<file path="src/rtl/mem_port_arbiter_pkg.sv">
// Shared types and defaults for the memory port arbiter.
//   state_t : arbiter FSM states (idle, request, wait for response, hold response)
//   owner_t : which requester owns the current bus transaction
package mem_port_arbiter_pkg;

    localparam int unsigned AddrWDefault       = 32;
    localparam int unsigned DataWDefault       = 32;
    localparam int unsigned StarveLimitDefault = 4;

    typedef enum logic [1:0] {
        StIdle,
        StReq,
        StWait,
        StHold
    } state_t;

    // Encoding matters: mem_arb_prio reports a data grant as 1'b1.
    typedef enum logic {
        OwnInst = 1'b0,
        OwnData = 1'b1
    } owner_t;

endpackage

</file>
<file path="src/rtl/mem_arb_prio.sv">
// Priority select for the shared memory port: data beats fetch, except that a
// fetch kept waiting through STARVE_LIMIT consecutive data grants is forced.
// Ports:
//   clk, reset  : clock, synchronous active-high reset
//   inst_en     : fetch request pending
//   data_en     : data request pending
//   grant       : an arbitration is being committed this cycle
//   grant_data  : decision for this cycle, 1 = data wins, 0 = fetch wins
module mem_arb_prio
    import mem_port_arbiter_pkg::*;
#(
    parameter int unsigned STARVE_LIMIT = StarveLimitDefault
) (
    input  logic clk,
    input  logic reset,
    input  logic inst_en,
    input  logic data_en,
    input  logic grant,
    output logic grant_data
);

    localparam int unsigned CntW = (STARVE_LIMIT > 0) ? $clog2(STARVE_LIMIT + 1) : 1;
    localparam logic [CntW-1:0] CntMax = CntW'(STARVE_LIMIT);

    logic [CntW-1:0] starve_cnt_q;
    logic            starved;

    assign starved    = inst_en && (starve_cnt_q == CntMax);
    assign grant_data = data_en && !starved;

    always_ff @(posedge clk) begin
        if (reset) begin
            starve_cnt_q <= '0;
        end else if (!inst_en) begin
            starve_cnt_q <= '0;
        end else if (grant) begin
            if (grant_data) begin
                if (starve_cnt_q != CntMax) begin
                    starve_cnt_q <= starve_cnt_q + CntW'(1);
                end
            end else begin
                starve_cnt_q <= '0;
            end
        end
    end

endmodule

</file>
<file path="src/rtl/mem_port_arbiter.sv">
// Shares one memory port between instruction fetch (IF) and the data stage
// (MEM). One transaction is outstanding at a time; the response is registered
// and held until the owning stage consumes it, and a pipeline flush drops the
// response without withdrawing an already-issued bus request.
// Ports:
//   clk, reset                       : clock, synchronous active-high reset
//   excp_flush                       : cancel delivery of the outstanding response
//   inst_en/inst_addr                : fetch request (held until inst_fire)
//   inst_rdata/inst_rdata_valid      : fetch response, held until inst_fire
//   data_en/we/addr/wmask/wdata      : data request (held until data_fire)
//   data_rdata/data_rdata_valid      : load response, held until data_fire
//   data_write_finish                : store completion, held until data_fire
//   mem_req/we/addr/wmask/wdata      : downstream request, stable until mem_gnt
//   mem_gnt                          : downstream accepted the request
//   mem_rvalid/mem_rdata, mem_bvalid : downstream read / write completion pulses
module mem_port_arbiter
    import mem_port_arbiter_pkg::*;
#(
    parameter int unsigned ADDR_W       = AddrWDefault,
    parameter int unsigned DATA_W       = DataWDefault,
    parameter int unsigned STARVE_LIMIT = StarveLimitDefault
) (
    input  logic                clk,
    input  logic                reset,
    input  logic                excp_flush,

    input  logic                inst_en,
    input  logic [ADDR_W-1:0]   inst_addr,
    output logic [DATA_W-1:0]   inst_rdata,
    output logic                inst_rdata_valid,
    input  logic                inst_fire,

    input  logic                data_en,
    input  logic                data_we,
    input  logic [ADDR_W-1:0]   data_addr,
    input  logic [DATA_W/8-1:0] data_wmask,
    input  logic [DATA_W-1:0]   data_wdata,
    output logic [DATA_W-1:0]   data_rdata,
    output logic                data_rdata_valid,
    output logic                data_write_finish,
    input  logic                data_fire,

    output logic                mem_req,
    output logic                mem_we,
    output logic [ADDR_W-1:0]   mem_addr,
    output logic [DATA_W/8-1:0] mem_wmask,
    output logic [DATA_W-1:0]   mem_wdata,
    input  logic                mem_gnt,
    input  logic                mem_rvalid,
    input  logic [DATA_W-1:0]   mem_rdata,
    input  logic                mem_bvalid
);

    state_t state_q;
    owner_t owner_q;
    logic   drop_q;

    logic arb_grant;
    logic arb_data;
    logic resp_hit;
    logic resp_done;
    logic owner_fire;

    // Arbitrate only from idle, and never in a flush cycle.
    assign arb_grant = (state_q == StIdle) && (inst_en || data_en) && !excp_flush;

    // A completion of the wrong type for the latched direction is ignored.
    assign resp_hit = mem_we ? mem_bvalid : mem_rvalid;

    // Zero-wait memory: the response may arrive in the same cycle as the grant.
    assign resp_done = resp_hit && (((state_q == StReq) && mem_gnt) || (state_q == StWait));

    assign owner_fire = (owner_q == OwnInst) ? inst_fire : data_fire;

    mem_arb_prio #(
        .STARVE_LIMIT (STARVE_LIMIT)
    ) u_prio (
        .clk        (clk),
        .reset      (reset),
        .inst_en    (inst_en),
        .data_en    (data_en),
        .grant      (arb_grant),
        .grant_data (arb_data)
    );

    always_ff @(posedge clk) begin
        if (reset) begin
            state_q           <= StIdle;
            owner_q           <= OwnInst;
            drop_q            <= 1'b0;
            inst_rdata        <= '0;
            inst_rdata_valid  <= 1'b0;
            data_rdata        <= '0;
            data_rdata_valid  <= 1'b0;
            data_write_finish <= 1'b0;
            mem_req           <= 1'b0;
            mem_we            <= 1'b0;
            mem_addr          <= '0;
            mem_wmask         <= '0;
            mem_wdata         <= '0;
        end else begin
            unique case (state_q)
                StIdle: begin
                    if (arb_grant) begin
                        mem_req <= 1'b1;
                        state_q <= StReq;
                        if (arb_data) begin
                            owner_q   <= OwnData;
                            mem_we    <= data_we;
                            mem_addr  <= data_addr;
                            mem_wmask <= data_wmask;
                            mem_wdata <= data_wdata;
                        end else begin
                            owner_q   <= OwnInst;
                            mem_we    <= 1'b0;
                            mem_addr  <= inst_addr;
                            mem_wmask <= '0;
                            mem_wdata <= '0;
                        end
                    end
                end
                StReq: begin
                    // The request stays up until granted even when flushed.
                    if (excp_flush) begin
                        drop_q <= 1'b1;
                    end
                    if (mem_gnt) begin
                        mem_req <= 1'b0;
                        state_q <= StWait;
                    end
                end
                StWait: begin
                    if (excp_flush) begin
                        drop_q <= 1'b1;
                    end
                end
                StHold: begin
                    if (owner_fire || excp_flush) begin
                        inst_rdata_valid  <= 1'b0;
                        data_rdata_valid  <= 1'b0;
                        data_write_finish <= 1'b0;
                        state_q           <= StIdle;
                    end
                end
                default: state_q <= StIdle;
            endcase

            // Completion overrides the per-state updates above.
            if (resp_done) begin
                if (!mem_we) begin
                    if (owner_q == OwnInst) begin
                        inst_rdata <= mem_rdata;
                    end else begin
                        data_rdata <= mem_rdata;
                    end
                end
                // A flush in the completing cycle counts as a drop too.
                if (drop_q || excp_flush) begin
                    drop_q  <= 1'b0;
                    state_q <= StIdle;
                end else begin
                    state_q <= StHold;
                    if (owner_q == OwnInst) begin
                        inst_rdata_valid <= 1'b1;
                    end else if (mem_we) begin
                        data_write_finish <= 1'b1;
                    end else begin
                        data_rdata_valid <= 1'b1;
                    end
                end
            end
        end
    end

endmodule
</file>
<file path="config.mk">
export PLATFORM = ihp-sg13g2
export DESIGN_NAME = mem_port_arbiter
export DESIGN_NICKNAME = d
export VERILOG_FILES = /design/src/rtl/mem_port_arbiter_pkg.sv /design/src/rtl/mem_arb_prio.sv /design/src/rtl/mem_port_arbiter.sv
export SDC_FILE = /design/constraint.sdc
export NUM_CORES = 1
export LEC_CHECK = 0
export ABC_AREA = 1
export BUFFER_PORTS_ARGS = -buffer_cell sg13g2_buf_1
export CORE_MARGIN = 20
export CORE_UTILIZATION = 51
export DETAILED_ROUTE_END_ITERATION = 16
export MAX_ROUTING_LAYER = Metal4
export PLACE_DENSITY = 0.83
export SYNTH_ARGS = -nofsm -noshare
export SYNTH_HDL_FRONTEND = slang
export SYNTH_HIERARCHICAL = 1
export SYNTH_SLANG_ARGS = --single-unit
export TNS_END_PERCENT = 30
</file>
<file path="constraint.sdc">
create_clock -name clk -period 1.4 [get_ports clk]
set_input_delay 0.21 -clock clk [delete_from_list [all_inputs] [get_ports clk]]
set_output_delay 0.21 -clock clk [all_outputs]
set_load 0.03 [all_outputs]
</file>
=== Word-level counts from Yosys, hierarchy flattened ===
Cells that the tools add are included.

* Add/sub/neg operators: 1
* Equal/unequal tests: 11
* Multiplexer cells: 39
* Bitwise logic cells: 3
* Reduce and logical (&&, ||, !) cells: 23

{| class="wikitable"
|+ Operators by type and width
! cell !! number
|-
| $mux 32 || 2
|-
| $mux 1 || 27
|-
| $ne 3x3->1 const B || 4
|-
| $mux 2 || 5
|-
| $reduce_and 3->1 || 3
|-
| $logic_and 1x1->1 || 6
|-
| $mux 3 || 2
|-
| $pmux 2 s3 || 1
|-
| $eq 2x2->1 const B || 2
|-
| $logic_or 1x1->1 || 4
|-
| $mux 4 || 1
|-
| $ne 2x2->1 const B || 2
|-
| $reduce_and 2->1 || 2
|-
| $reduce_and 4->1 || 1
|-
| $reduce_bool 4->1 || 1
|-
| $reduce_or 2->1 || 2
|-
| $add 3x1->3 const B || 1
|-
| $eq 3x3->1 const B || 1
|-
| $not 1->1 || 3
|-
| $eq 2x1->1 const B || 1
|-
| $logic_not 1->1 || 2
|-
| $logic_not 2->1 || 1
|-
| $ne 2x1->1 const B || 1
|-
| $pmux 1 s2 || 1
|-
| $reduce_bool 2->1 || 1
|}

* Register bits: 144
* Output and inout port bits: 137
* Logic and storage cells: 91

=== Depth between registers and ports, before layout ===
* Word-level depth: 8
* Gate-level depth with buffers: 11
* Gate-level depth less buffers: 9

=== Modules after synthesis ===
Netlist, hierarchy kept.

{| class="wikitable"
|+ By module, submodules not included
! module !! times used !! cells each !! area an instance (um^2) !! seq. area each (um^2)
|-
| mem_port_arbiter || 1 || 658 || 12,171.4 || 6,907.4
|-
| mem_arb_prio || 1 || 34 || 401.0 || 147.0
|}

=== Worst setup path before layout ===
OpenSTA, ideal clock, no wires.

* Kind: reg-to-reg
* From: register state_q[0]
* To: register u_prio.starve_cnt_q[2]
* Arrival time: 962 ps
* Required time: 1,280 ps
* Path slack: 317 ps
* Stages on the path, launching flop included: 12
* Path buffers: 2
* Period minus slack after synthesis: 1,083 ps
* Cell sequence: dfrbpq_1 -> inv_2 -> nand2_1 -> inv_1 -> nand2_2 -> inv_1 -> buf_4 -> buf_2 -> nand2_2 -> nor2_1 -> nor2_2 -> nor2_1

* Longest elaborated chain between the ends: 4

{| class="wikitable"
|+ RTL lines
! what !! line !! source
|-
| from (decl) || mem_port_arbiter.sv:54 || <nowiki>state_t state_q;</nowiki>
|-
| from (signal assigned) || mem_port_arbiter.sv:88 || <nowiki>state_q <= StIdle;</nowiki>
|-
| from (signal assigned) || mem_port_arbiter.sv:106 || <nowiki>state_q <= StReq;</nowiki>
|-
| from (signal assigned) || mem_port_arbiter.sv:129 || <nowiki>state_q <= StWait;</nowiki>
|-
| $logic_not 2->1 || mem_port_arbiter.sv:65 || <nowiki>assign arb_grant = (state_q == StIdle) && (inst_en || data_en) && !excp_flush;</nowiki>
|-
| $logic_and 1x1->1 (2 in series) || mem_port_arbiter.sv:65 ||
|-
| net arb_grant || mem_port_arbiter.sv:58 || <nowiki>logic arb_grant;</nowiki>
|-
| $reduce_and 2->1 (no line) || -- ||
|-
| to (signal assigned) || mem_arb_prio.sv:39 || <nowiki>starve_cnt_q <= starve_cnt_q + CntW'(1);</nowiki>
|-
| to (decl) || mem_arb_prio.sv:25 || <nowiki>logic [CntW-1:0] starve_cnt_q;</nowiki>
|}

The timed path passes the listed nets, and every way through them passes these cells.
A chain may end at the register's enable or synchronous reset.

=== Worst setup path in the final report ===
* From: register state_q[1]
* To: register inst_rdata[22]

* Longest elaborated chain between the ends: 5
* Elaborated cells on any way between the ends: 6
* Those cells by class: eq/ne (2); reduce/logical (4)

{| class="wikitable"
|+ RTL lines
! what !! line !! source
|-
| $eq 2x1->1 || mem_port_arbiter.sv:71 || <nowiki>assign resp_done = resp_hit && (((state_q == StReq) && mem_gnt) || (state_q == StWait));</nowiki>
|-
| $logic_and 1x1->1 || mem_port_arbiter.sv:71 ||
|-
| $logic_or 1x1->1 * || mem_port_arbiter.sv:71 ||
|-
| $logic_and 1x1->1 * || mem_port_arbiter.sv:71 ||
|-
| $reduce_and 3->1 (no line) * || -- ||
|-
| to (signal assigned) || mem_port_arbiter.sv:152 || <nowiki>inst_rdata <= mem_rdata;</nowiki>
|-
| to (decl) || mem_port_arbiter.sv:29 || <nowiki>output logic [DATA_W-1:0] inst_rdata,</nowiki>
|}

Every way passes the cells marked *; elsewhere a longest branch is shown, timed or not.

==> flow_summary.json <==
{
  "grt_antenna_before_repair": 0,
  "finalCoreUtilization_pct": 72.4,
  "dr.pass1.iters": 4,
  "cp-start-kind": "flop",
  "ys_types": 27,
  "dr_wl_metal4_um": 674,
  "io_buffer_count": 279,
  "netlist_top_cells_area": "dfrbpq_1, nor2_1, nor3_2, a21oi_1, a22oi_1",
  "first_global_vias": 6475,
  "cts_buffers": 49,
  "coreArea_sq_mm": 0.0237,
  "postRouteWirelength_um": 29900,
  "violations": "max-fanout violations",
  "worst_clock_skew_ps": 6.49,
  "grt_setup_unrepaired": "no",
  "power_uw": 14000,
  "power_density_mw_per_mm2": 815,
  "dp_hpwl_um": 23900,
  "synth_top_cell_area_share_pct": 56.1,
  "wl_metal2_um": 15500,
  "final_nets": 1339,
  "criticalPathCategory": "reg -> reg",
  "run_status": "finished, violations left",
  "vias": 6122,
  "timing.critical_path.to_type": "flop",
  "dr.max_layer_used": "Metal4",
  "post-synth-top-area-cell": "dfrbpq_1",
  "start_util_pct": 53.1,
  "worst_slew_margin_rel_pct": 89.6,
  "synth_area_per_cell_sq_um": 18.2,
  "synth.cells.most_frequent": "nor2_1, dfrbpq_1, a21oi_1, nor3_2, a22oi_1",
  "grt.overflow.total": 0,
  "vias_per_cell": 5.06,
  "drt_drc_violations_left": 0,
  "area_growth_syn_to_layout_pct": 36.2,
  "worst_pin_slew_ps": 261,
  "maxCapViolations": 0,
  "cp.required_ps": 1640,
  "final_period_minus_worst_setup_slack_ps": 1260,
  "clk-insertion-delay-late_ps": 370,
  "well_tap_count": 0,
  "rows": 40,
  "power.leakage_uw": 0.523,
  "grtUsageTotal_pct": 14.2,
  "root_buffer_master": "buf_8",
  "ctsHoldBuffers": 0,
  "post-synth-top-count-cell": "nor2_1",
  "synth_ff_type": "dfrbpq_1",
  "timing.final.hold_violations": 0,
  "grt_pass1_wl_um": 45200,
  "drv_fanout": 1,
  "synthesis.instances": 692,
  "detailroute.wirelength.metal3_um": 13700,
  "antenna_violating_nets_post_route": 0,
  "die-area_sq_mm": 0.0388,
  "tritoncts": "done",
  "clock_tree_sinks": 144,
  "max-clock-path-buffers": 3,
  "violation_count_after_the_first_detailed_routing_iteration": 204,
  "cts_repair_resize_count": 0,
  "clk_pin_slew_ps": 30,
  "ios": 280,
  "cts.htree.levels": 5,
  "routedWlPerCell_um": 24.7,
  "min-delay-path-class": "in -> reg",
  "grt_max_degree": 17,
  "buffers_inserted_during_post_cts_setup_optimization": 0,
  "finalSetupTns_ps": 0,
  "horizontal_die_dimension_um": 197,
  "gpl.final_weighted_congestion": 0.832,
  "n_antenna_cell": 0,
  "post-route-period-util_pct": 90.2,
  "yosys_register_bits": 144,
  "path_max_fanout": 7,
  "arrival_ps": 1510,
  "die-height_um": 197,
  "drive_above_1_share_pct": 14.9,
  "seq_area_frac_synth_pct": 56.1,
  "synth_area_sq_mm": 0.0126,
  "max_clock_freq_mhz": 792,
  "timing.final.max_slew_violations": 0,
  "yosysWarnings": 4,
  "ir_worst_vdd_v": 0.0107,
  "finalSetupViolCount": 0
}
## logic make-up after synthesis
group / count (synthesis) / share of synthesized area (%)
other cells: 2 / 0.115
buf+inv: 69 / 7.45
flops: 144 / 56.1
compound gates: 143 / 10.9
simple gates: 334 / 25.4
## flip-flops by register name, summed over array words and instances (netlist names), 2 cells and up
signal,cells
u_prio/starve_cnt_q,3
state_q,2
mem_addr,32
mem_wmask,4
inst_rdata,32
mem_wdata,32
data_rdata,32
## layer usage
layer,GRT usage [%],vias to the layer above
Metal1,-,3312
Metal2,25.7,2704
Metal4,0,0
Metal3,16.4,106
Metal5,-,-
## cell type report
type / instances / area [sq um]
timing repair buffer: 362 / 2740
inverter: 18 / 131
clock inverter: 16 / 87.1
fill: 1064 / 6530
tie: 144 / 1050
clock buffer: 49 / 1500
sequential: 144 / 7050
multi-input combinational: 477 / 4570
## worst max-delay path: stages (launching register included)
cell	delay (ps)
dfrbpq_1	200
inv_4	40
nand2_2	60
o21ai_1	200
nand3_1	130
buf_4	140
buf_1	130
buf_2	130
nor2_1	80
nor3_2	50
## worst paths after layout
check / start / endpoint / slack [ps] / cells past startpoint
worst max-delay path: state_q[1]$_SDFFE_PP0P_ / inst_rdata[22]$_SDFFE_PP0P_ / 140 / 9
worst min-delay path: data_wdata[1] / mem_wdata[1]$_SDFFE_PP0P_ / 30 / 3
worst max register to register: state_q[1]$_SDFFE_PP0P_ / inst_rdata[22]$_SDFFE_PP0P_ / 140 / 9
worst min register to register: inst_rdata_valid$_SDFF_PP0_ / inst_rdata_valid$_SDFF_PP0_ / 300 / 2
## through the flow
step           instances  instance area (sq um)  worst slack, ps  hold slack [ps]
2_1_floorplan        834                  13600              317              270
3_3_place_gp        1145                  15500              170              281
3_5_place_dp        1145                  15500              100              300
4_1_cts             1210                  17100              118            0.906
5_1_grt             1210                  17100             19.2             5.26
6_report            1210                  17100              137             28.0
## power breakdown
part           internal (uW)  switching, uW
Sequential              6450            228
Combinational            741           1690
Clock                   3420           1450
Total                  10600           3370
## cell usage in the layout (no fill, tap or decap)
master,Yosys,layout
buf_1,23,332
a22oi_1,37,37
buf_16,6,16
nor2_2,31,31
buf_8,10,36
tiehi,2,144
inv_8,2,2
a21oi_1,70,70
nor2b_1,34,34
and2_1,1,1
nand4_1,1,1
a21oi_2,1,1
nand2_2,4,4
inv_2,1,1
inv_1,14,30
nor3_2,60,60
nand2_1,28,28
o21ai_1,35,35
nand2b_1,2,2
inv_4,1,1
nand3_1,7,7
buf_4,4,3
nor2_1,157,157
nor2b_2,1,1
nor3_1,8,8
buf_2,8,24
dfrbpq_1,144,144
(Power assumes the default switching activity.)
